**src/rtl/ram_fifo_ctrl_if.sv**
```systemverilog
// Push/pop handshake, status flags and RAM-port bundle for ram_fifo_ctrl.
// slave = the controller; master = user logic plus the attached synchronous RAM.
interface ram_fifo_ctrl_if #(
  parameter int width = 8,
  parameter int depth = 16
);
  localparam int AW = $clog2(depth);
  localparam int CW = $clog2(depth) + 1;

  logic             pushEn;
  logic [width-1:0] pushData;
  logic             popEn;
  logic [width-1:0] popData;
  logic             popValid;
  logic             full;
  logic             empty;
  logic [CW-1:0]    count;
  logic             overflow;
  logic             underflow;
  logic             almostFull;
  logic             almostEmpty;

  logic             ramWrEn;
  logic [width-1:0] ramWrData;
  logic [AW-1:0]    ramWrAdress;
  logic             ramRdEn;
  logic [AW-1:0]    ramRdAdress;
  logic [width-1:0] ramRdData;

  modport slave (
    input  pushEn, pushData, popEn, ramRdData,
    output popData, popValid, full, empty, count, overflow, underflow,
           almostFull, almostEmpty,
           ramWrEn, ramWrData, ramWrAdress, ramRdEn, ramRdAdress
  );

  modport master (
    output pushEn, pushData, popEn, ramRdData,
    input  popData, popValid, full, empty, count, overflow, underflow,
           almostFull, almostEmpty,
           ramWrEn, ramWrData, ramWrAdress, ramRdEn, ramRdAdress
  );
endinterface

```
**src/rtl/ram_fifo_ctrl.sv**
```systemverilog
// FIFO controller over an external synchronous RAM; RAM_FIFO_ALMOST_EN enables almostFull/almostEmpty.
// Pop data is valid one cycle after an accepted pop; requests against full/empty are dropped and flagged.
module ram_fifo_ctrl #(
  parameter int width    = 8,
  parameter int depth    = 16,
  parameter int AF_LEVEL = depth - 2,
  parameter int AE_LEVEL = 2
) (
  input  logic           clk,
  input  logic           rst_n,
  ram_fifo_ctrl_if.slave fifo
);
  localparam int AW = $clog2(depth);
  localparam int CW = $clog2(depth) + 1;
  localparam logic [AW-1:0] LAST_ADDR = AW'(depth - 1);
  localparam logic [CW-1:0] FULL_CNT  = CW'(depth);

  logic [AW-1:0] wr_ptr;
  logic [AW-1:0] rd_ptr;
  logic [CW-1:0] count;
  logic          pop_valid;
  logic          overflow;
  logic          underflow;
  logic          full;
  logic          empty;
  logic          push_ok;
  logic          pop_ok;

  // Flags come only from the registered count, so they never depend on this cycle's requests.
  assign full  = (count == FULL_CNT);
  assign empty = (count == '0);

  // Qualifying with rst_n keeps the RAM strobes low while reset is held.
  assign push_ok = rst_n && fifo.pushEn && !full;
  assign pop_ok  = rst_n && fifo.popEn  && !empty;

  always_ff @(posedge clk or negedge rst_n) begin
    if (!rst_n) begin
      wr_ptr    <= '0;
      rd_ptr    <= '0;
      count     <= '0;
      pop_valid <= 1'b0;
      overflow  <= 1'b0;
      underflow <= 1'b0;
    end else begin
      if (push_ok) begin
        wr_ptr <= (wr_ptr == LAST_ADDR) ? '0 : wr_ptr + 1'b1;
      end
      if (pop_ok) begin
        rd_ptr <= (rd_ptr == LAST_ADDR) ? '0 : rd_ptr + 1'b1;
      end
      case ({push_ok, pop_ok})
        2'b10:   count <= count + 1'b1;
        2'b01:   count <= count - 1'b1;
        default: count <= count;
      endcase
      pop_valid <= pop_ok;
      overflow  <= fifo.pushEn && full;
      underflow <= fifo.popEn && empty;
    end
  end

  assign fifo.ramWrEn     = push_ok;
  assign fifo.ramWrData   = fifo.pushData;
  assign fifo.ramWrAdress = wr_ptr;
  assign fifo.ramRdEn     = pop_ok;
  assign fifo.ramRdAdress = rd_ptr;

  assign fifo.popData   = fifo.ramRdData;
  assign fifo.popValid  = pop_valid;
  assign fifo.full      = full;
  assign fifo.empty     = empty;
  assign fifo.count     = count;
  assign fifo.overflow  = overflow;
  assign fifo.underflow = underflow;

`ifdef RAM_FIFO_ALMOST_EN
  localparam logic [CW-1:0] AF_CNT = CW'(AF_LEVEL);
  localparam logic [CW-1:0] AE_CNT = CW'(AE_LEVEL);
  assign fifo.almostFull  = (count >= AF_CNT);
  assign fifo.almostEmpty = (count <= AE_CNT);
`else
  assign fifo.almostFull  = 1'b0;
  assign fifo.almostEmpty = 1'b0;
`endif

endmodule

```
**src/flat_wrapper.sv**
```systemverilog
// flat-port wrapper written by rule: the top's interface ports become plain ports
module ram_fifo_ctrl_flat 
#(
  parameter int width    = 8,
  parameter int depth    = 16,
  parameter int AF_LEVEL = depth - 2,
  parameter int AE_LEVEL = 2
)
  (clk, rst_n, fifo_pushEn, fifo_pushData, fifo_popEn, fifo_ramRdData, fifo_popData, fifo_popValid, fifo_full, fifo_empty, fifo_count, fifo_overflow, fifo_underflow, fifo_almostFull, fifo_almostEmpty, fifo_ramWrEn, fifo_ramWrData, fifo_ramWrAdress, fifo_ramRdEn, fifo_ramRdAdress);
  ram_fifo_ctrl_if #(.width(width), .depth(depth)) fifo_i ();
  input  logic clk;
  input  logic rst_n;
  input wire logic [$bits(fifo_i.pushEn)-1:0] fifo_pushEn;
  input wire logic [$bits(fifo_i.pushData)-1:0] fifo_pushData;
  input wire logic [$bits(fifo_i.popEn)-1:0] fifo_popEn;
  input wire logic [$bits(fifo_i.ramRdData)-1:0] fifo_ramRdData;
  output wire logic [$bits(fifo_i.popData)-1:0] fifo_popData;
  output wire logic [$bits(fifo_i.popValid)-1:0] fifo_popValid;
  output wire logic [$bits(fifo_i.full)-1:0] fifo_full;
  output wire logic [$bits(fifo_i.empty)-1:0] fifo_empty;
  output wire logic [$bits(fifo_i.count)-1:0] fifo_count;
  output wire logic [$bits(fifo_i.overflow)-1:0] fifo_overflow;
  output wire logic [$bits(fifo_i.underflow)-1:0] fifo_underflow;
  output wire logic [$bits(fifo_i.almostFull)-1:0] fifo_almostFull;
  output wire logic [$bits(fifo_i.almostEmpty)-1:0] fifo_almostEmpty;
  output wire logic [$bits(fifo_i.ramWrEn)-1:0] fifo_ramWrEn;
  output wire logic [$bits(fifo_i.ramWrData)-1:0] fifo_ramWrData;
  output wire logic [$bits(fifo_i.ramWrAdress)-1:0] fifo_ramWrAdress;
  output wire logic [$bits(fifo_i.ramRdEn)-1:0] fifo_ramRdEn;
  output wire logic [$bits(fifo_i.ramRdAdress)-1:0] fifo_ramRdAdress;
  assign fifo_i.pushEn = fifo_pushEn;
  assign fifo_i.pushData = fifo_pushData;
  assign fifo_i.popEn = fifo_popEn;
  assign fifo_i.ramRdData = fifo_ramRdData;
  assign fifo_popData = fifo_i.popData;
  assign fifo_popValid = fifo_i.popValid;
  assign fifo_full = fifo_i.full;
  assign fifo_empty = fifo_i.empty;
  assign fifo_count = fifo_i.count;
  assign fifo_overflow = fifo_i.overflow;
  assign fifo_underflow = fifo_i.underflow;
  assign fifo_almostFull = fifo_i.almostFull;
  assign fifo_almostEmpty = fifo_i.almostEmpty;
  assign fifo_ramWrEn = fifo_i.ramWrEn;
  assign fifo_ramWrData = fifo_i.ramWrData;
  assign fifo_ramWrAdress = fifo_i.ramWrAdress;
  assign fifo_ramRdEn = fifo_i.ramRdEn;
  assign fifo_ramRdAdress = fifo_i.ramRdAdress;
  ram_fifo_ctrl #(.width(width), .depth(depth), .AF_LEVEL(AF_LEVEL), .AE_LEVEL(AE_LEVEL)) u_core (.clk(clk), .rst_n(rst_n), .fifo(fifo_i));
endmodule
```
**config.mk**
```make
export PLATFORM = ihp-sg13g2
export DESIGN_NAME = ram_fifo_ctrl_flat
export DESIGN_NICKNAME = d
export VERILOG_FILES = /design/src/rtl/ram_fifo_ctrl_if.sv /design/src/rtl/ram_fifo_ctrl.sv /design/src/flat_wrapper.sv
export SDC_FILE = /design/constraint.sdc
export NUM_CORES = 1
export LEC_CHECK = 0
export ABC_AREA = 0
export BUFFER_PORTS_ARGS = -buffer_cell sg13g2_buf_4
export CORE_AREA = 20 20 83 86
export CTS_CLUSTER_SIZE = 5
export DETAILED_ROUTE_END_ITERATION = 7
export DIE_AREA = 0 0 103 106
export PLACE_DENSITY_LB_ADDON = 0.3
export SLEW_MARGIN = 40
export SYNTH_ARGS = -nofsm -noshare
export SYNTH_HDL_FRONTEND = slang
export SYNTH_SLANG_ARGS = --single-unit
```
**constraint.sdc**
```tcl
create_clock -name clk -period 3 [get_ports clk]
set_clock_uncertainty 0.15 [all_clocks]
set_input_delay 0.3 -clock clk [delete_from_list [all_inputs] [get_ports clk]]
set_output_delay 0.3 -clock clk [all_outputs]
set_load 0.1 [all_outputs]
```
==> impl_metrics.csv, run 1 <==
group,metric,value,unit
status,result_of_the_run,"completed",
power_and_ir_drop,power.combinational.fraction,0.505,
power_and_ir_drop,ir_drop,2350,uV
clock_tree,clk_path_buf_depth,2,
final_layout,layout-area-overhead-vs-synth,15.5,%
route,first_pass_iteration_count_of_the_detailed_router,3,
sta,rsz_0062_raised_after_global_routing,"false",
critical_path,timing.reg2reg.worst_path_depth,5,
critical_path,cp_data_required_time,2.55,ns
sta,fanout_violations,0,
clock_tree,cts_root_buf,"sg13g2_buf_2",
clock_tree,cts.htree.levels,2,
power_and_ir_drop,p_sw,532,uW
global_route,via_count_of_the_first_global_routing_pass,649,
critical_path,slowest_delay,0.28,ns
route,detail-route-antenna-nets,0,
placement,place.gp.congestion,0.510,
final_layout,num-fill-cells,213,
critical_path,timing.rr.end,"u_core.fifo.count[3]",
final_layout,final_layout_size_suffix_gt1_frac,0.304,
power_and_ir_drop,clock_power_share,0.068,
sta,worst_slew_margin_rel,0.868,
synth,ys_types,25,
die,num_io_pins,58,
sta,max_freq,0.609,GHz
job,timing.max_cap.violations,0,
placement,port_buffers,23,
clock_tree,ctsHoldBuffers,0,
synth,number_of_flip_flops_and_latches_in_the_synthesized_netlist,16,
route,metal2_routed_wirelength_after_detailed_routing,1240,microns
critical_path,worstPathArrival,1.19,ns
critical_path,critPathSlowestCell,"sg13g2_dfrbpq_1",
die,well_tap_count,0,
global_route,grt_pass1_wl,4250,microns
synth,mean_cell_area_of_the_mapped_netlist,17.2,sq um
critical_path,crit_path_cell_trace,"or4_1 > o21ai_1 > nor2_1 > buf_4",
die,std_cell_rows,16,
power_and_ir_drop,p_seq_frac,0.427,
global_route,overflow,0,
sta,finalHoldViolCount,0,
clock_tree,clkSinkCount,16,
critical_path,timing_worst_setup_path_type,"reg -> out",
route,route.vias.total,596,
route,metal3WireLength,1330,microns
power_and_ir_drop,internal-power,602,uW
sta,finalCritPeriodShare,0.547,
clock_tree,postcts_resize_cnt,0,
route,drt-initial-drc-count,45,
die,die_h,106,microns
power_and_ir_drop,leakage_component_of_the_power,137,nW
clock_tree,tritoncts_clock_tree,"done",
synth,syn_area,1540,sq um
route,detail_route.wl_per_cell,25.6,microns
clock_tree,cts.clk_slew.worst_paths,0.05,ns
synth,seq_area_frac_synth,0.508,
global_route,antenna_found_initial,0,
sta,fin_setup_tns,0,ns
route,via_to_cell_ratio,5.84,
critical_path,path_buf_inv,1,
route,top_signal_layer_used,"Metal4",
critical_path,critical_path.startpoint_type,"flip-flop",
global_route,largest_net_degree_at_the_start_of_global_routing,9,
synth,synthCells,90,
clock_tree,post-cts-setup-buffer-count,0,
clock_tree,insertion_delay,0.17,ns
synth,yosysWarningCount,1,
die,core-area,3770,sq um
clock_tree,numCtsBuffers,5,
critical_path,r2r_start,"u_core.fifo.count[1]",
power_and_ir_drop,proportion_of_total_power_due_to_net_switching,0.469,
route,dr_wl_metal4,41,microns
critical_path,cp_top_family,"simple AND/OR/NAND/NOR gates",
global_route,track_usage,0.0370,
sta,finalSetupViolations,0,
min_path,worst_hold_startpoint,"u_core.fifo.ramRdAdress[3]",
route,wl,2620,microns
critical_path,r2r_setup_slack,1.60,ns
sta,maxSlewViolCount,0,
sta,worst_slew_pin_slew,0.331,ns
min_path,hold_class,"reg -> reg",
power_and_ir_drop,power_density,636,nW/um^2
die,die_wd,103,microns
critical_path,critPathCaptureType,"output pin",
sta,period_needed,1.64,ns
power_and_ir_drop,p_total,1.13,mW
final_layout,ant_cells,0,
min_path,whs_path_depth,1,
min_path,hold-path-endpoint,"u_core.fifo.ramRdAdress[3]",
route,drt_drc_violations_left,0,
final_layout,finalNetCount,124,
die,design.die.area,10900,sq um
die,floorplan.initialDensity,0.409,
placement,detailed_place_hpwl,2070,microns
critical_path,critical_path_peak_fanout,8,
## through the flow
step                 util  worst slack (ns)  instances  hold WS (ns)  instance area, sq um
floorplan               -             0.702         91         0.247                  1550
global placement    0.461              1.58         97         0.125                  1740
detailed placement  0.461              1.54         97         0.130                  1740
CTS                 0.473              1.35        102         0.145                  1780
global route        0.473              1.24        102         0.150                  1780
finish              0.473              1.36        102         0.143                  1780
## cell usage in the layout (no fill, tap or decap), drive strengths merged, types with 2 or more instances in the layout
cell,Yosys,final
inv,5,5
xor2,3,3
nor2,4,4
nand3,4,4
dfrbpq,16,16
nand2,5,5
nand4,2,2
mux2,2,2
o21ai,5,5
buf,20,31
xnor2,10,10
tielo,1,2
nor4,2,2
nor3,5,5
## layer usage
layer | track usage | vias to the layer above
Metal5 | 0 | -
Metal4 | 0.00368 | 0
Metal3 | 0.0619 | 18
Metal2 | 0.0864 | 261
Metal1 | - | 317
## cell families (layout without fill, tap and decap cells)
family,Yosys count,count (layout),synth area share
mux,2,2,0.0235
flops,16,16,0.508
compound gates,7,7,0.0458
other cells,1,2,0.00470
simple gates,26,26,0.169
xor+xnor,13,13,0.122
buf+inv,25,36,0.127
## worst max path at each step
| stage | slack, ns | cells after the start | start | end |
|---|---|---|---|---|
| after floorplan | 0.70 | 7 | u_core.fifo.count[0] | u_core.fifo.ramRdAdress[3] |
| after global placement | 1.58 | 6 | rst_n | u_core.fifo.count[2] |
| after detailed placement | 1.54 | 6 | rst_n | u_core.fifo.count[3] |
| after CTS | 1.35 | 4 | u_core.fifo.count[1] | fifo_ramWrEn |
| after global routing | 1.24 | 4 | u_core.fifo.count[1] | fifo_ramWrEn |
| final | 1.36 | 4 | u_core.fifo.count[1] | fifo_ramWrEn |
## cell usage after synthesis (all sizes together)
master	n	area [sq um]
a221oi	1	14.5
a22oi	1	10.8
and3	1	12.7
buf	20	169
dfrbpq	16	784
inv	5	27.2
mux2	2	36.3
nand2	5	36.3
nand3	4	36.3
nand3b	1	12.7
nand4	2	21.8
nor2	4	32.7
nor2b	1	9.07
nor3	5	52.6
nor4	2	32.7
o21ai	5	45.4
or4	1	14.5
tielo	1	7.26
xnor2	10	145
xor2	3	43.5
## final cells by class
class | instances | area (sq um) | share of cell area
multi-input cells | 48 | 557 | 0.312
repair buffers | 26 | 356 | 0.199
tie cells | 2 | 14.5 | 0.00814
flip-flops and latches | 16 | 784 | 0.439
clock buffers | 5 | 45.4 | 0.0254
inverters | 5 | 27.2 | 0.0153
## flip-flops by register name (all words and copies together), names as in the netlist
register	cells
u_core.fifo.count	5
u_core.fifo.overflow	1
u_core.fifo.ramRdAdress	4
u_core.fifo.popValid	1
u_core.fifo.ramWrAdress	4
u_core.fifo.underflow	1
## power by group through the flow
stage                     sequential (mW)  combinational, mW  clock, mW
after floorplan                     0.779              0.188          0
after global placement              0.487              0.575          0
after detailed placement            0.490              0.578          0
after CTS                           0.487              0.579     0.0805
after global routing                0.498              0.596     0.0889
final                               0.485              0.572     0.0769
(Power assumes the default switching activity.)
==> inputs of run 2 (changes only) <==
- ABC_AREA: 0 -> 1
- clock period: 3 -> 1.6 ns (I/O delays scaled with it)
==> run 2 against run 1 <==
Clock-buffer cell count increased by 3. Sequential power increased by 84%. Hold slack got worse by 0.12 ns. Utilization increased by 4.2 points. Global-route usage increased by 0.15 points. Non-clock buffer count increased by 4. Cell count increased by 25%. Wire length increased by 7.0%. Combinational power increased by 110%. Die area unchanged.
==> impl_metrics.csv, run 2 <==
group,metric,value,unit
critical_path,worstPathArrival,1.40,ns
global_route,antenna_found_initial,0,
critical_path,critical_path_peak_fanout,8,
clock_tree,numCtsBuffers,5,
clock_tree,cts_root_buf,"sg13g2_buf_2",
synth,ys_top_cells_by_area,"sg13g2_dfrbpq_1 (49%), sg13g2_buf_1 (8.2%), sg13g2_nand2_1 (5.9%)",
synth,synthXorXnorAreaFrac,0.0911,
critical_path,path_buf_inv,5,
clock_tree,insertion_delay,0.19,ns
final_layout,final_core_util,0.514,
final_layout,mostFrequentLayoutCells,"sg13g2_buf_4 (23), sg13g2_inv_1 (13), sg13g2_nand2_1 (12)",
final_layout,final_layout_size_suffix_gt1_frac,0.375,
critical_path,r2r_setup_slack,0.15,ns
die,num_io_pins,58,
route,first_pass_iteration_count_of_the_detailed_router,4,
synth,synth.most_common_cell,"sg13g2_buf_1",
sta,finalCritPeriodShare,0.916,
power_and_ir_drop,p_total,2.28,mW
die,design.die.area,10900,sq um
critical_path,timing.rr.end,"u_core.fifo.count[3]",
global_route,overflow,0,
critical_path,critPathCaptureType,"flip-flop",
sta,rsz_0062_raised_after_global_routing,"false",
sta,finalHoldViolCount,0,
die,die_wd,103,microns
power_and_ir_drop,ir_drop,12300,uV
final_layout,num-fill-cells,218,
synth,number_of_flip_flops_and_latches_in_the_synthesized_netlist,16,
critical_path,critPathSlowestCell,"sg13g2_dlygate4sd3_1",
sta,worst_slew_pin_slew,0.211,ns
synth,synth.area.mux_share,0,
route,detail-route-antenna-nets,0,
clock_tree,clk_path_buf_depth,2,
route,metal3WireLength,1360,microns
synth,seq_area_frac_synth,0.492,
final_layout,largest_reg_flops,5,
synth,area_leader_netlist,"sg13g2_dfrbpq_1",
sta,worst_slew_margin_rel,0.916,
critical_path,timing_worst_setup_path_type,"in -> reg",
final_layout,ant_cells,0,
die,core-area,3770,sq um
synth,synthCells,108,
global_route,track_usage,0.0385,
die,die_h,106,microns
synth,yosysWarningCount,1,
critical_path,critical_path.startpoint_type,"input port",
sta,max_freq,0.682,GHz
synth,synth_comb_area_leader,"simple AND/OR/NAND/NOR gates",
status,result_of_the_run,"completed",
critical_path,cp_top_family,"buffers and inverters",
synth,syn_area,1590,sq um
global_route,via_count_of_the_first_global_routing_pass,698,
clock_tree,postcts_resize_cnt,0,
sta,fin_setup_tns,0,ns
sta,period_needed,1.47,ns
critical_path,slowest_delay,0.35,ns
synth,synthTopCellsByCount,"sg13g2_buf_1 (18), sg13g2_dfrbpq_1 (16), sg13g2_inv_1 (14)",
final_layout,layout-area-overhead-vs-synth,21.9,%
placement,place.gp.congestion,0.531,
final_layout,largest_register,"u_core.fifo.count",
global_route,grt_pass1_wl,4350,microns
die,well_tap_count,0,
route,wl,2800,microns
sta,finalWorstSetupSlack,0.134,ns
power_and_ir_drop,power_density,1170,nW/um^2
placement,dp_cells,117,
die,std_cell_rows,16,
route,dr_wl_metal4,73,microns
route,route.vias.total,674,
clock_tree,clkSinkCount,16,
synth,ys_dominant_reg_cell,"sg13g2_dfrbpq_1",
min_path,hold_class,"in -> async",
synth,fraction_of_post_synthesis_cell_area_in_the_top_cell_type_by_area,0.492,
route,drt-initial-drc-count,26,
placement,detailed_place_hpwl,2230,microns
final_layout,most_frequent_standard_cell_in_the_layout_excluding_fill_and_tap_cells,"sg13g2_buf_4",
power_and_ir_drop,leakage_component_of_the_power,127,nW
final_layout,finalNetCount,147,
synth,ys_types,21,
sta,finalSetupViolations,0,
critical_path,timing.reg2reg.worst_path_depth,12,
critical_path,worstSetupStartpoint,"fifo_popEn",
critical_path,timing.critical_path.mode_cell,"sg13g2_nand3_1",
job,timing.max_cap.violations,0,
die,floorplan.initialDensity,0.422,
clock_tree,tritoncts_clock_tree,"done",
critical_path,r2r_start,"u_core.fifo.count[3]",
synth,synth_compound_gate_area_share,0.0444,
route,drt_drc_violations_left,0,
critical_path,cp_data_required_time,1.53,ns
synth,synth_simple_gate_area_share,0.224,
synth,mean_cell_area_of_the_mapped_netlist,14.8,sq um
global_route,largest_net_degree_at_the_start_of_global_routing,9,
route,metal2_routed_wirelength_after_detailed_routing,1360,microns
clock_tree,cts.clk_slew.worst_paths,0.06,ns
route,via_to_cell_ratio,5.27,
critical_path,crit_path_cell_trace,"dlygate4sd3_1 > buf_4 > nor2b_2 > nand3_1 > buf_1 > buf_1 > xor2_1 > inv_1 > nand3_1 > nand3_1 > nand2_1",
sta,fanout_violations,0,
clock_tree,cts.htree.levels,2,
sta,maxSlewViolCount,0,
final_layout,layout.cells.non_filler,128,
placement,port_buffers,23,
placement,preCtsSetupSlack,0.126,ns
route,detail_route.wl_per_cell,21.9,microns
[run 2: changes by cell type after synthesis, sizes merged, moves of 3 or more]
cell,previous run,this run
nand2,5,17
inv,5,15
nor2b,1,5
xnor2,10,6
a21oi,0,3
nand2b,0,3
[run 2: worst max path at each step]
stage                           endpoint  slack (ns)  cells after the start
floorplan           u_core.fifo.count[4]       -0.14                     12
global placement    u_core.fifo.count[4]        0.16                     11
detailed placement  u_core.fifo.count[3]        0.13                     11
CTS                 u_core.fifo.count[3]        0.11                     11
global route        u_core.fifo.count[4]        0.02                     11
finish              u_core.fifo.count[3]        0.13                     11
[run 2: what timing repair did]
action,4_1_cts,5_1_grt
hold buffers,2,0
hold endpoints to repair,2,0
setup buffers,0,1
endpoints found under the setup margin,0,2
[run 2: routing by layer]
layer,part of all wire,track usage
Metal3,0.49,0.0622
Metal5,0,0
Metal2,0.49,0.0943
Metal4,0.026,0.00276
[run 2: per-stage QoR]
step / hold WS [ns] / cell area, sq um
5_1_grt: 0.00885 / 1940
3_5_place_dp: 0.134 / 1830
2_1_floorplan: 0.100 / 1610
4_1_cts: 0.0220 / 1930
3_3_place_gp: 0.124 / 1830
6_report: 0.0268 / 1940
[run 2: cell families (layout without fill, tap and decap cells)]
| family | Yosys count | in the layout |
|---|---|---|
| AO/OA/AOI/OAI | 7 | 7 |
| buffers and inverters | 34 | 53 |
| AND/OR/NAND/NOR | 40 | 40 |
| other | 1 | 2 |
| flip-flops | 16 | 16 |
| XOR/XNOR | 10 | 10 |
[run 2: layout make-up]
cell class	instances	area, sq um	share of cell area
clock buffer	8	67.1	0.0346
timing repair buffer	30	405	0.208
tie	2	14.5	0.00748
multi-input combinational	57	577	0.297
sequential	16	793	0.408
inverter	15	85.3	0.0439
[run 2: report_power, final]
part | switching (mW) | internal (mW) | total, mW
Sequential | 0.107 | 0.786 | 0.893
Combinational | 0.873 | 0.338 | 1.21
Clock | 0.0922 | 0.0827 | 0.175
==> inputs of run 3 (changes only) <==
- PLACE_DENSITY: not set -> 0.74
- PLACE_DENSITY_LB_ADDON: 0.3 -> not set
- clock period: 1.6 -> 1.7 ns (I/O delays scaled with it)
==> run 3 against run 2 <==
Via count grew 1.3%. Wire length grew 4.6%. Global-route usage grew 0.096 points. Die area is the same. Largest power group unchanged.
==> impl_metrics.csv, run 3 (synthesis results as in run 2) <==
group,metric,value,unit
die,design.die.area,10900,sq um
placement,port_buffers,23,
critical_path,timing.critical_path.mode_cell,"sg13g2_nand3_1",
global_route,grt_pass1_wl,4590,microns
final_layout,ant_cells,0,
clock_tree,cts.clk_slew.worst_paths,0.06,ns
critical_path,critical_path_peak_fanout,8,
placement,detailed_place_hpwl,2380,microns
clock_tree,numCtsBuffers,5,
clock_tree,clk_path_buf_depth,2,
sta,worst_slew_pin_slew,0.255,ns
critical_path,critPathCaptureType,"flip-flop",
clock_tree,insertion_delay,0.18,ns
critical_path,critPathSlowestCell,"sg13g2_dlygate4sd3_1",
route,first_pass_iteration_count_of_the_detailed_router,4,
route,drt_drc_violations_left,0,
sta,rsz_0062_raised_after_global_routing,"false",
sta,holdWs,0.0494,ns
global_route,antenna_found_initial,0,
placement,dp_cells,116,
route,via_to_cell_ratio,5.38,
critical_path,worstSetupStartpoint,"fifo_popEn",
final_layout,final_layout_size_suffix_gt1_frac,0.378,
clock_tree,cts_root_buf,"sg13g2_buf_2",
sta,fin_setup_tns,0,ns
power_and_ir_drop,p_total,2.16,mW
sta,finalCritPeriodShare,0.857,
critical_path,cp_data_required_time,1.62,ns
final_layout,largest_register,"u_core.fifo.count",
critical_path,r2r_start,"u_core.fifo.count[3]",
critical_path,critical_path.startpoint_type,"input port",
sta,finalWorstSetupSlack,0.242,ns
sta,maxSlewViolCount,0,
clock_tree,clkSinkCount,16,
global_route,via_count_of_the_first_global_routing_pass,714,
sta,fanout_violations,0,
route,wl,2930,microns
power_and_ir_drop,power_density,1120,nW/um^2
final_layout,mostFrequentLayoutCells,"sg13g2_buf_4 (24), sg13g2_inv_1 (13), sg13g2_nand2_1 (12)",
placement,place.gp.congestion,0.501,
final_layout,finalNetCount,146,
sta,period_needed,1.46,ns
final_layout,most_frequent_standard_cell_in_the_layout_excluding_fill_and_tap_cells,"sg13g2_buf_4",
sta,finalSetupViolations,0,
final_layout,sequential_cell_area,793,sq um
status,result_of_the_run,"completed",
job,timing.max_cap.violations,0,
sta,max_freq,0.686,GHz
power_and_ir_drop,leakage_component_of_the_power,129,nW
global_route,largest_net_degree_at_the_start_of_global_routing,9,
power_and_ir_drop,ir_drop,10500,uV
route,route.vias.total,683,
critical_path,crit_path_cell_trace,"dlygate4sd3_1 > buf_4 > nor2b_2 > nand3_1 > buf_4 > buf_1 > xor2_1 > inv_1 > nand3_1 > nand3_1 > nand2_1",
die,die_h,106,microns
global_route,track_usage,0.0395,
final_layout,largest_reg_flops,5,
die,core-area,3770,sq um
final_layout,layout.cells.non_filler,127,
sta,worst_slew_margin_rel,0.898,
die,die_wd,103,microns
min_path,hold_class,"in -> async",
route,drt-initial-drc-count,52,
placement,preCtsSetupSlack,0.138,ns
route,detail-route-antenna-nets,0,
final_layout,multiInputGateArea,577,sq um
critical_path,timing_worst_setup_path_type,"in -> reg",
critical_path,worstPathArrival,1.38,ns
clock_tree,tritoncts_clock_tree,"done",
die,num_io_pins,58,
clock_tree,cts.htree.levels,2,
die,floorplan.initialDensity,0.422,
route,detail_route.wl_per_cell,23.0,microns
critical_path,slowest_delay,0.35,ns
final_layout,layout-area-overhead-vs-synth,21.8,%
sta,finalHoldViolCount,0,
global_route,overflow,0,
critical_path,timing.reg2reg.worst_path_depth,11,
die,std_cell_rows,16,
final_layout,num-fill-cells,217,
die,well_tap_count,0,
==> run 3: worst max-delay path: cells and delay by family <==
kind                      cells  cell delay [ns]
and+or+nand+nor               5             0.39
buffers and inverters         5             0.70
xor gates and xnor gates      1             0.12
==> run 3: final cells by class <==
cell class | instances | share of cell area
sequential | 16 | 0.409
multi-input combinational | 57 | 0.297
timing repair buffer | 29 | 0.208
inverter | 15 | 0.0440
clock buffer | 8 | 0.0346
tie | 2 | 0.00748
==> run 3: worst paths after layout <==
path | end | slack (ns)
max | u_core.fifo.count[3] | 0.24
min | u_core.fifo.ramWrAdress[0] | 0.05
max reg2reg | u_core.fifo.count[3] | 0.27
min reg2reg | u_core.fifo.ramWrAdress[3] | 0.14
max in group asynchronous | u_core.fifo.ramRdAdress[2] | 0.91
min in group clk | u_core.fifo.ramWrAdress[0] | 0.07
==> run 3: metrics by stage <==
step	utilization	area, sq um
2_1_floorplan	-	1610
3_3_place_gp	0.484	1830
3_5_place_dp	0.484	1830
4_1_cts	0.510	1930
5_1_grt	0.514	1940
6_report	0.514	1940
==> run 3: layer usage <==
layer,track usage,vias up,wire length (microns)
Metal1,-,356,-
Metal2,0.105,304,1600
Metal3,0.0583,23,1270
Metal4,0.00184,0,63
Metal5,0,-,0
==> run 3: repair_timing <==
action,CTS,global route
hold endpoints to repair,2,0
resized for setup,0,0
hold buffers,2,0
setup buffers,0,1
endpoints found under the setup margin,0,2
==> run 3: power breakdown <==
| group | internal (mW) | total (mW) | switching (mW) |
|---|---|---|---|
| Combinational | 0.317 | 1.15 | 0.837 |
| Clock | 0.0779 | 0.162 | 0.0840 |
| Sequential | 0.740 | 0.846 | 0.106 |
| Total | 1.14 | 2.16 | 1.03 |
